<file path="src/rtl/unidade_de_busca.sv">
// -----------------------------------------------------------------------------
// unidade_de_busca
// Instruction-fetch sequencer for the single-cycle iZero MIPS processor.
// Holds the program counter and computes the next PC from the current
// instruction word, the branch outcome and the jr register value. It also
// tracks the processor run state: running, waiting for user input (in),
// halted, or address error.
//
// Ports:
//   clock             system clock, rising edge
//   reset             synchronous, active-low reset
//   instrucao         instruction word at the current pc (combinational fetch)
//   desvio_tomado     branch condition for the current bne/blt
//   endereco_jr       register value used as the jr target
//   confirmar         user confirm button (level, already synchronised)
//   pc                registered program counter
//   pc_mais_um        pc + 1, the jal return address
//   habilita_escrita  current instruction may commit its writes (Mealy)
//   esperando_entrada high while waiting for the confirm button
//   parado            high when halted or in address error
//   erro_endereco     high in address error
// -----------------------------------------------------------------------------
module unidade_de_busca #(
  parameter int TAM_MEMORIA = 72,
  parameter int PC_INICIAL  = 0
) (
  input  logic        clock,
  input  logic        reset,
  input  logic [31:0] instrucao,
  input  logic        desvio_tomado,
  input  logic [25:0] endereco_jr,
  input  logic        confirmar,
  output logic [25:0] pc,
  output logic [25:0] pc_mais_um,
  output logic        habilita_escrita,
  output logic        esperando_entrada,
  output logic        parado,
  output logic        erro_endereco
);

  localparam logic [1:0] EXECUTANDO = 2'd0;
  localparam logic [1:0] ESPERA     = 2'd1;
  localparam logic [1:0] PARADO     = 2'd2;
  localparam logic [1:0] ERRO       = 2'd3;

  localparam logic [5:0] OP_BNE  = 6'b011000;
  localparam logic [5:0] OP_BLT  = 6'b011001;
  localparam logic [5:0] OP_J    = 6'b011101;
  localparam logic [5:0] OP_JAL  = 6'b011110;
  localparam logic [5:0] OP_JR   = 6'b011111;
  localparam logic [5:0] OP_IN   = 6'b100000;
  localparam logic [5:0] OP_HALT = 6'b111111;

  localparam logic [25:0] LIMITE_C  = 26'(TAM_MEMORIA);
  localparam logic [25:0] PC_RESET_C = 26'(PC_INICIAL);

  logic [1:0]  estado_r;
  logic [1:0]  estado_prox_s;
  logic [25:0] pc_r;
  logic [25:0] pc_prox_s;
  logic [25:0] pc_inc_s;
  logic [25:0] alvo_s;
  logic [5:0]  opcode_s;
  logic        confirmar_ant_r;
  logic        borda_s;
  logic        habilita_s;
  logic        esperando_r;
  logic        parado_r;
  logic        erro_r;

  assign opcode_s = instrucao[31:26];
  assign pc_inc_s = pc_r + 26'd1;
  assign borda_s  = confirmar & ~confirmar_ant_r;

  // Candidate next PC for an instruction executing in EXECUTANDO.
  always_comb begin
    alvo_s = pc_inc_s;
    case (opcode_s)
      OP_J, OP_JAL: alvo_s = instrucao[25:0];
      OP_JR:        alvo_s = endereco_jr;
      OP_BNE, OP_BLT: begin
        // Branch targets are absolute 16-bit word addresses.
        if (desvio_tomado) begin
          alvo_s = {10'b0, instrucao[15:0]};
        end else begin
          alvo_s = pc_inc_s;
        end
      end
      default:      alvo_s = pc_inc_s;
    endcase
  end

  // Next state, next PC and the Mealy write enable.
  always_comb begin
    estado_prox_s = estado_r;
    pc_prox_s     = pc_r;
    habilita_s    = 1'b0;
    case (estado_r)
      EXECUTANDO: begin
        if (opcode_s == OP_HALT) begin
          estado_prox_s = PARADO;
        end else if (opcode_s == OP_IN) begin
          estado_prox_s = ESPERA;
        end else begin
          // An out-of-range target still lets the current instruction commit.
          habilita_s = 1'b1;
          if (alvo_s >= LIMITE_C) begin
            estado_prox_s = ERRO;
          end else begin
            pc_prox_s = alvo_s;
          end
        end
      end
      ESPERA: begin
        if (borda_s) begin
          habilita_s = 1'b1;
          if (pc_inc_s >= LIMITE_C) begin
            estado_prox_s = ERRO;
          end else begin
            estado_prox_s = EXECUTANDO;
            pc_prox_s     = pc_inc_s;
          end
        end else begin
          habilita_s = 1'b0;
        end
      end
      PARADO:  estado_prox_s = PARADO;
      ERRO:    estado_prox_s = ERRO;
      default: estado_prox_s = ERRO;
    endcase
  end

  // State, PC, edge-detector history and registered status flags.
  always_ff @(posedge clock) begin
    if (!reset) begin
      estado_r        <= EXECUTANDO;
      pc_r            <= PC_RESET_C;
      // Treat a button held through reset as already pressed.
      confirmar_ant_r <= 1'b1;
      esperando_r     <= 1'b0;
      parado_r        <= 1'b0;
      erro_r          <= 1'b0;
    end else begin
      estado_r        <= estado_prox_s;
      pc_r            <= pc_prox_s;
      confirmar_ant_r <= confirmar;
      esperando_r     <= (estado_prox_s == ESPERA);
      parado_r        <= (estado_prox_s == PARADO) || (estado_prox_s == ERRO);
      erro_r          <= (estado_prox_s == ERRO);
    end
  end

  assign pc                = pc_r;
  assign pc_mais_um        = pc_inc_s;
  assign habilita_escrita  = habilita_s;
  assign esperando_entrada = esperando_r;
  assign parado            = parado_r;
  assign erro_endereco     = erro_r;

endmodule

</file>
<file path="config.mk">
export PLATFORM = ihp-sg13g2
export DESIGN_NAME = unidade_de_busca
export DESIGN_NICKNAME = d
export VERILOG_FILES = /design/src/rtl/unidade_de_busca.sv
export SDC_FILE = /design/constraint.sdc
export NUM_CORES = 1
export LEC_CHECK = 0
export BUFFER_PORTS_ARGS = -buffer_cell sg13g2_buf_2
export CORE_ASPECT_RATIO = 0.75
export CORE_MARGIN = 24
export CORE_UTILIZATION = 40
export CTS_CLUSTER_DIAMETER = 60
export DETAILED_ROUTE_END_ITERATION = 7
export PLACE_DENSITY = 0.66
export SETUP_SLACK_MARGIN = 0.05
export SYNTH_ARGS = -nofsm -noshare
export SYNTH_HDL_FRONTEND = slang
export SYNTH_SLANG_ARGS = --single-unit
</file>
<file path="constraint.sdc">
create_clock -name clock -period 5 [get_ports clock]
set_input_delay 0.25 -clock clock [delete_from_list [all_inputs] [get_ports clock]]
set_output_delay 0.25 -clock clock [all_outputs]
set_load 0.05 [all_outputs]
</file>
<file path="ihp-sg13g2_excerpts/config.mk">
# Excerpt of ihp-sg13g2/config.mk
# The design's config.mk overrides what is set with ?=.
export DONT_USE_CELLS += \
sg13g2_lgcp_1 \
sg13g2_sighold \
sg13g2_slgcp_1 \
sg13g2_dfrbp_2
export MIN_ROUTING_LAYER    ?= Metal2
export MAX_ROUTING_LAYER    ?= Metal5
</file>
<file path="ihp-sg13g2_excerpts/tech.lef">
# Excerpt of ihp-sg13g2/lef/sg13g2_tech.lef
LAYER Metal1
  TYPE ROUTING ;
  DIRECTION HORIZONTAL ;
  PITCH 0.42 ;
  WIDTH 0.16 ;
END Metal1
LAYER Metal2
  TYPE ROUTING ;
  DIRECTION VERTICAL ;
  PITCH 0.48 ;
  WIDTH 0.20 ;
END Metal2
LAYER Metal3
  TYPE ROUTING ;
  DIRECTION HORIZONTAL ;
  PITCH 0.42 ;
  WIDTH 0.20 ;
END Metal3
LAYER Metal4
  TYPE ROUTING ;
  DIRECTION VERTICAL ;
  PITCH 0.48 ;
  WIDTH 0.20 ;
END Metal4
LAYER Metal5
  TYPE ROUTING ;
  DIRECTION HORIZONTAL ;
  PITCH 0.42 ;
  WIDTH 0.20 ;
END Metal5
# Excerpt of ihp-sg13g2/lef/sg13g2_stdcell.lef
SITE CoreSite
  CLASS CORE ;
  SIZE 0.48 BY 3.78 ;
END CoreSite
</file>
<file path="ihp-sg13g2_excerpts/setRC.tcl">
# Excerpt of ihp-sg13g2/setRC.tcl
# kohm/um and pF/um, for estimates until the routed wires are extracted.
set_layer_rc -layer Metal2 -resistance 2.53519E-03 -capacitance 1.69121E-04
set_layer_rc -layer Metal3 -resistance 1.54329E-03 -capacitance 1.82832E-04
set_layer_rc -layer Metal4 -resistance 6.31424E-04 -capacitance 1.66454E-04
set_layer_rc -layer Metal5 -resistance 6.84051E-04 -capacitance 8.57431E-05
set_wire_rc -signal -resistance 2.07259E-03 -capacitance 1.73072E-04
set_wire_rc -clock -resistance 2.48603E-03 -capacitance 1.44812E-04
</file>
<file path="ihp-sg13g2_excerpts/cells.lib">
/* An excerpt, not the whole library; the values are those that the flow read. It holds, for a
   selection of cell families, the type with the most instances after synthesis. It also covers part
   of the worst setup path after synthesis. Some of that path's arcs have their delay table, in
   full. Other cells, attributes and tables are omitted. */
/* ihp-sg13g2/lib/sg13g2_stdcell_typ_1p20V_25C.lib */
library (sg13g2_stdcell_typ_1p20V_25C) {
  delay_model : table_lookup;
  capacitive_load_unit (1,pf);
  leakage_power_unit : "1pW";
  time_unit : "1ns";
  voltage_unit : "1V";
  nom_temperature : 25;
  nom_voltage : 1.2;
  operating_conditions (sg13g2_stdcell_typ_1p20V_25C) {
    process : 1;
    temperature : 25;
    voltage : 1.2;
  }
  lu_table_template (TIMING_DELAY_7x7ds1) {
    variable_1 : input_net_transition;
    variable_2 : total_output_net_capacitance;
  }
  cell (sg13g2_and2_1) {
    area : 9.072;
    cell_leakage_power : 137.61;
    pin (X) {
      direction : "output";
      function : "(A*B)";
      max_capacitance : 0.3;
      timing () {
        related_pin : "B";
        timing_sense : positive_unate;
        timing_type : combinational;
        cell_fall (TIMING_DELAY_7x7ds1) {
          index_1 ("0.0186, 0.0966, 0.174, 0.3294, 0.6408, 1.263, 2.5074");
          index_2 ("0.001, 0.0234, 0.039, 0.0648, 0.108, 0.18, 0.3");
          values ( \
            "0.0614448, 0.117965, 0.153018, 0.210706, 0.306659, 0.466508, 0.732921", \
            "0.0973659, 0.155017, 0.190214, 0.247848, 0.344, 0.503835, 0.770086", \
            "0.120862, 0.179861, 0.215178, 0.272913, 0.36892, 0.528953, 0.795142", \
            "0.154212, 0.216689, 0.252002, 0.309939, 0.406068, 0.566132, 0.832455", \
            "0.199945, 0.269128, 0.304506, 0.362277, 0.458214, 0.618285, 0.88465", \
            "0.256306, 0.336777, 0.373573, 0.431159, 0.526749, 0.68673, 0.952606", \
            "0.325908, 0.424188, 0.463893, 0.524454, 0.62005, 0.77953, 1.04597" \
          );
        }
      }
    }
    pin (A) {
      direction : "input";
      capacitance : 0.00254256;
    }
    pin (B) {
      direction : "input";
      capacitance : 0.00253612;
    }
  }
  cell (sg13g2_buf_2) {
    area : 9.072;
    pin (X) {
      direction : "output";
      function : "A";
      max_capacitance : 0.6;
      timing () {
        related_pin : "A";
        timing_sense : positive_unate;
        timing_type : combinational;
        cell_rise (TIMING_DELAY_7x7ds1) {
          index_1 ("0.0186, 0.0966, 0.174, 0.3294, 0.6408, 1.263, 2.5074");
          index_2 ("0.001, 0.0468, 0.078, 0.1296, 0.216, 0.36, 0.6");
          values ( \
            "0.0560683, 0.126202, 0.169967, 0.241918, 0.362315, 0.562233, 0.895548", \
            "0.0935084, 0.164723, 0.20844, 0.280341, 0.400506, 0.601202, 0.934418", \
            "0.117733, 0.190429, 0.234213, 0.306203, 0.42641, 0.626761, 0.960431", \
            "0.152792, 0.229717, 0.272788, 0.344359, 0.46425, 0.664215, 0.997503", \
            "0.200937, 0.287749, 0.330368, 0.401223, 0.520785, 0.719891, 1.05289", \
            "0.26609, 0.368462, 0.411913, 0.48229, 0.601108, 0.800279, 1.13212", \
            "0.354724, 0.48041, 0.528316, 0.600564, 0.719995, 0.917843, 1.24889" \
          );
        }
      }
    }
    pin (A) {
      direction : "input";
      capacitance : 0.00261926;
    }
  }
  cell (sg13g2_dfrbpq_1) {
    area : 48.9888;
    cell_leakage_power : 510.516;
    pin (Q) {
      direction : "output";
      function : "IQ";
      max_capacitance : 0.3;
    }
    pin (CLK) {
      direction : "input";
      capacitance : 0.00276968;
    }
    pin (D) {
      direction : "input";
      capacitance : 0.00141962;
    }
    pin (RESET_B) {
      direction : "input";
      capacitance : 0.00508666;
    }
    ff (IQ,IQN) {
      clear : "RESET_B'";
      clocked_on : "CLK";
      next_state : "D";
    }
  }
  cell (sg13g2_o21ai_1) {
    area : 9.072;
    cell_leakage_power : 126.64;
    pin (Y) {
      direction : "output";
      function : "!((A1+A2)*B1)";
      max_capacitance : 0.3;
    }
    pin (A1) {
      direction : "input";
      capacitance : 0.00337155;
    }
    pin (A2) {
      direction : "input";
      capacitance : 0.0033406;
    }
    pin (B1) {
      direction : "input";
      capacitance : 0.00320963;
    }
  }
}
</file>
---- Cells and area after synthesis, for the excerpt's cell types ----
instances and area
  library cell                   number  total area (µm²)
  dfrbpq_1                       31      1518.7
  and2_1                         30      272.2
  o21ai_1                        23      208.7
  buf_2                          1       9.1
  types not in the excerpt (29)  196     2122.5
  total                          281     4131.0

---- Cell delays on the worst setup path before layout ----
No wires, ideal clock.
start of the path
  kind .................................... register -> register
  launch clock arrival .................... 0.0000 ns
arc by arc
  library cell  arc       edges         input slew (ns)  fanout  output load (pF)  cell delay (ns)
  dfrbpq_1      CLK to Q  rise to rise  0.0000           8       0.0728            0.3499
  nand4_1       C to Y    rise to fall  0.3012           5       0.0165            0.2876
  nor4_1        B to Y    fall to rise  0.2459           3       0.0134            0.3188
  mux2_1        S to X    rise to fall  0.2920           1       0.0054            0.2292
  nor4_2        D to Y    fall to rise  0.0433           3       0.0088            0.1170
  nand4_1       A to Y    rise to fall  0.1389           3       0.0087            0.1599
  a22oi_1       B1 to Y   fall to rise  0.1450           1       0.0027            0.1115
  buf_2         A to X    rise to rise  0.0823           6       0.0252            0.1241
  nor2b_2       A to Y    rise to fall  0.0636           1       0.0084            0.0428
  buf_8         A to X    fall to fall  0.0323           10      0.0391            0.0830
  buf_16        A to X    fall to fall  0.0305           10      0.0248            0.0730
  and2_1        B to X    fall to fall  0.0211           1       0.0014            0.0637
at the end point
  arrival time ............................ 1.9606 ns
  required time ........................... 4.8809 ns
  slack ................................... 2.9203 ns

==> summary.txt <==
Power
  – Clk network pwr share: a little over a fifth
  – Internal: approximately 450 uW
  – Leakage: 291 nW
  – Power, Total: approximately 580 uW
  – Net Sw Frac: a little under a quarter
  – Peak supply drop: around 0.0017 V
  – PD cells: 106 nW/um^2
  – Combinational power share: between 15 and 20%
  – Reg power frac: about three fifths
  – Sw Pwr: ~130 uW

Place
  – Placed cell count: approximately 430
  – DP Wirelength: approximately 9.4 mm
  – Place WS: around 2500 ps
  – Port bufs: between 100 and 150
  – Routability Congestion: ~0.5
  – Post-Place Cell Area: roughly 5300 sq um

STA
  – Setup TNS: 0 ps
  – Worst slew margin: a little over four fifths
  – Worst setup margin: between 2000 and 2500 ps
  – Fmax: approximately 390 MHz
  – Setup Skew: ~6.7 ps
  – Fin. max-slew vios: 0
  – Max-fanout violation count: 0
  – Worst-Margin Slew: 380 ps
  – Hold slack: roughly 190 ps
  – Min Tclk post-route: around 2600 ps
  – RSZ-0062 raised after global routing: no
  – Crit share post-route: about 50%
  – Final-report setup violation count: 0
  – Fin. Hold Viols: 0

Clocking
  – CTS tree: built
  – Quantity of hold-fixing buffers added after cts: 0
  – Cts bufs inserted: 9
  – Root Buffer: buf_4
  – CTS sink cnt: 31
  – CTS max path bufs: 2
  – Reg clk slew, reported paths: around 40 ps
  – Worst-Skew Late Latency: around 220 ps
  – Postcts setup bufs: 0
  – CTS HTree Levels: 3
  – PostCTS Resize Cnt: 0

Critical path
  – Max FO, Critical Path: 8
  – Worst setup EP type: flip-flop
  – Critical path's top delay family: simple AND/OR/NAND/NOR gates
  – WS Path Type: reg -> reg
  – CP cell instances: nand3_1 -> buf_1 -> nor4_2 -> nand4_1 -> a22oi_1 -> nand4_1 -> a22oi_1 -> nor2b_2 -> buf_1 -> buf_1 -> and2_1
  – CP peak stage delay: 360 ps
  – Startpoint types: flip-flop
  – Slowest cell on crit path: nor4_2
  – CP bufs+invs: 3
  – WP data arrival: approximately 2700 ps
  – Critical path data required time: ~5100 ps
  – CP most frequent cell: buf_1

Logic synthesis
  – Combinational family with the most area after synthesis: simple AND/OR/NAND/NOR gates
  – Avg Inst Size Synth: approximately 15 sq um
  – Register area share after synthesis: 36.8%
  – Compound-Gate Fraction of Synth Area: between 10% and 20%
  – Most common cell in the netlist: dfrbpq_1
  – Yosys top cell area share: around 37%
  – Biggest area consumer among synthesized cells: dfrbpq_1
  – Mux cell area share after synthesis: between 2 and 2.5%
  – Synthesized area: a little over 4000 sq um
  – Ys Warns: 1
  – Count of unique library cells instantiated by Yosys: 33
  – #FFs+latches synth: 31
  – Simple-gate area share of the yosys netlist: approximately a third
  – XOR/XNOR Fraction of Synth Area: ~8.8%
  – Synth cell count leaders: dfrbpq_1 (31), and2_1 (30), o21ai_1 (23)
  – Gate count after technology mapping: 281
  – Synth Flop Type: dfrbpq_1
  – Largest cells by area after synthesis: dfrbpq_1 (37%), and2_1 (6.6%), xnor2_1 (5.3%)

Route
  – 1st-iter DRT viols: roughly 130
  – DR WL/cell: roughly 25 um
  – Initial DRT Pass Iterations: 4
  – Final ANT Viol Nets: 0
  – Via Count: approximately 2400
  – DRT Wirelength: between 10 and 15 mm
  – Routed vias/inst: 5.46
  – Drt drc: 0

Finish
  – Layout cell share with drive strength beyond 1: around 30%
  – Filler Cell Count: roughly 580
  – Nets: 499
  – # diodes: 0
  – Layout Cells excl Fill: about 440
  – Post-route cell area: between 5000 and 6000 sq um
  – Final Util: between 50% and 60%
  – Register Area: between 1500 and 2000 sq um
  – Area of the multi-input gates: between 2000 and 2500 sq um
  – Area Overhead vs Synth: 32.1%

Die
  – Row Count: 22
  – Area of the core: ~9700 sq um
  – Initial Utilization: a little over two fifths
  – Tapcell count: 0
  – Die width: 165 um
  – Die area: roughly 22000 sq um
  – Die span in y: 136 um
  – I/O pin cnt: 118

GRT
  – Initial antenna violation count: 0
  – First-pass GRT wire length: ~17 mm
  – Largest net degree at the start of global routing: 9
  – Vias in the first global route: approximately 2600
  – GRT overflow: 0
  – Total track usage: just under 7%

Run
  – MaxCap Viol Count: 0

Outcome
  – Status: complete, no violations

Hold path
  – Worst hold path type: in -> reg
cells in the final DEF, fill, tap and decap left out, types with 2 or more instances in the layout:
cell	instances
a21o_1	4
a21oi_1	13
a221oi_1	3
a22oi_1	10
and2_1	30
and3_1	9
and4_1	4
buf_1	10
buf_2	117
buf_4	9
dfrbpq_1	31
inv_1	8
mux2_1	5
nand2_1	21
nand3_1	19
nand4_1	5
nor2_1	13
nor2b_1	6
nor3_1	11
nor4_1	11
nor4_2	2
o21ai_1	23
or2_1	5
or3_1	4
or4_1	3
tiehi	31
xnor2_1	15
xor2_1	10
metal layers:
metal,wire length (um),GRT usage [%],vias to the layer above
Metal5,0,0,-
Metal4,117,0,0
Metal3,4690,10.4,25
Metal2,6300,17.6,1051
Metal1,-,-,1305
cell families after synthesis:
logic type,after synthesis
AND/OR/NAND/NOR,146
buffers and inverters,19
flip-flops,31
AO/OA/AOI/OAI,54
XOR/XNOR,25
other,1
multiplexers,5
path summary, 6_finish.rpt:
kind	slack [ps]	endpoint	cells past startpoint	startpoint
worst max-delay path	2450	pc[21]$_SDFFE_PN0P_	11	pc[1]$_SDFFE_PN0P_
worst min-delay path	190	confirmar_ant_r$_SDFF_PN1_	2	confirmar
worst max register to register	2450	pc[21]$_SDFFE_PN0P_	11	pc[1]$_SDFFE_PN0P_
worst min register to register	320	pc[16]$_SDFFE_PN0P_	1	pc[16]$_SDFFE_PN0P_
flip-flops by register name (all words and copies together), names as in the netlist:
signal / count
pc: 26
estado_r: 2
confirmar_ant_r: 1
erro_endereco: 1
esperando_entrada: 1
cell type report:
cell class / instances / share of cell area [%]
multi-input combinational: 230 / 44.1
clock inverter: 1 / 0.0997
tie: 31 / 4.12
sequential: 31 / 27.8
inverter: 7 / 0.698
clock buffer: 9 / 2.39
timing repair buffer: 127 / 20.8
power by group through the flow:
stage          Sequential, mW  Clock, mW  Combinational, mW
3_5_place_dp            0.355          0             0.0998
6_report                0.352      0.127             0.0998
5_1_grt                 0.353      0.141              0.110
2_1_floorplan           0.364          0             0.0597
3_3_place_gp            0.354          0             0.0997
4_1_cts                 0.352      0.128              0.100
Note: power is estimated with default switching activity, not from simulation.
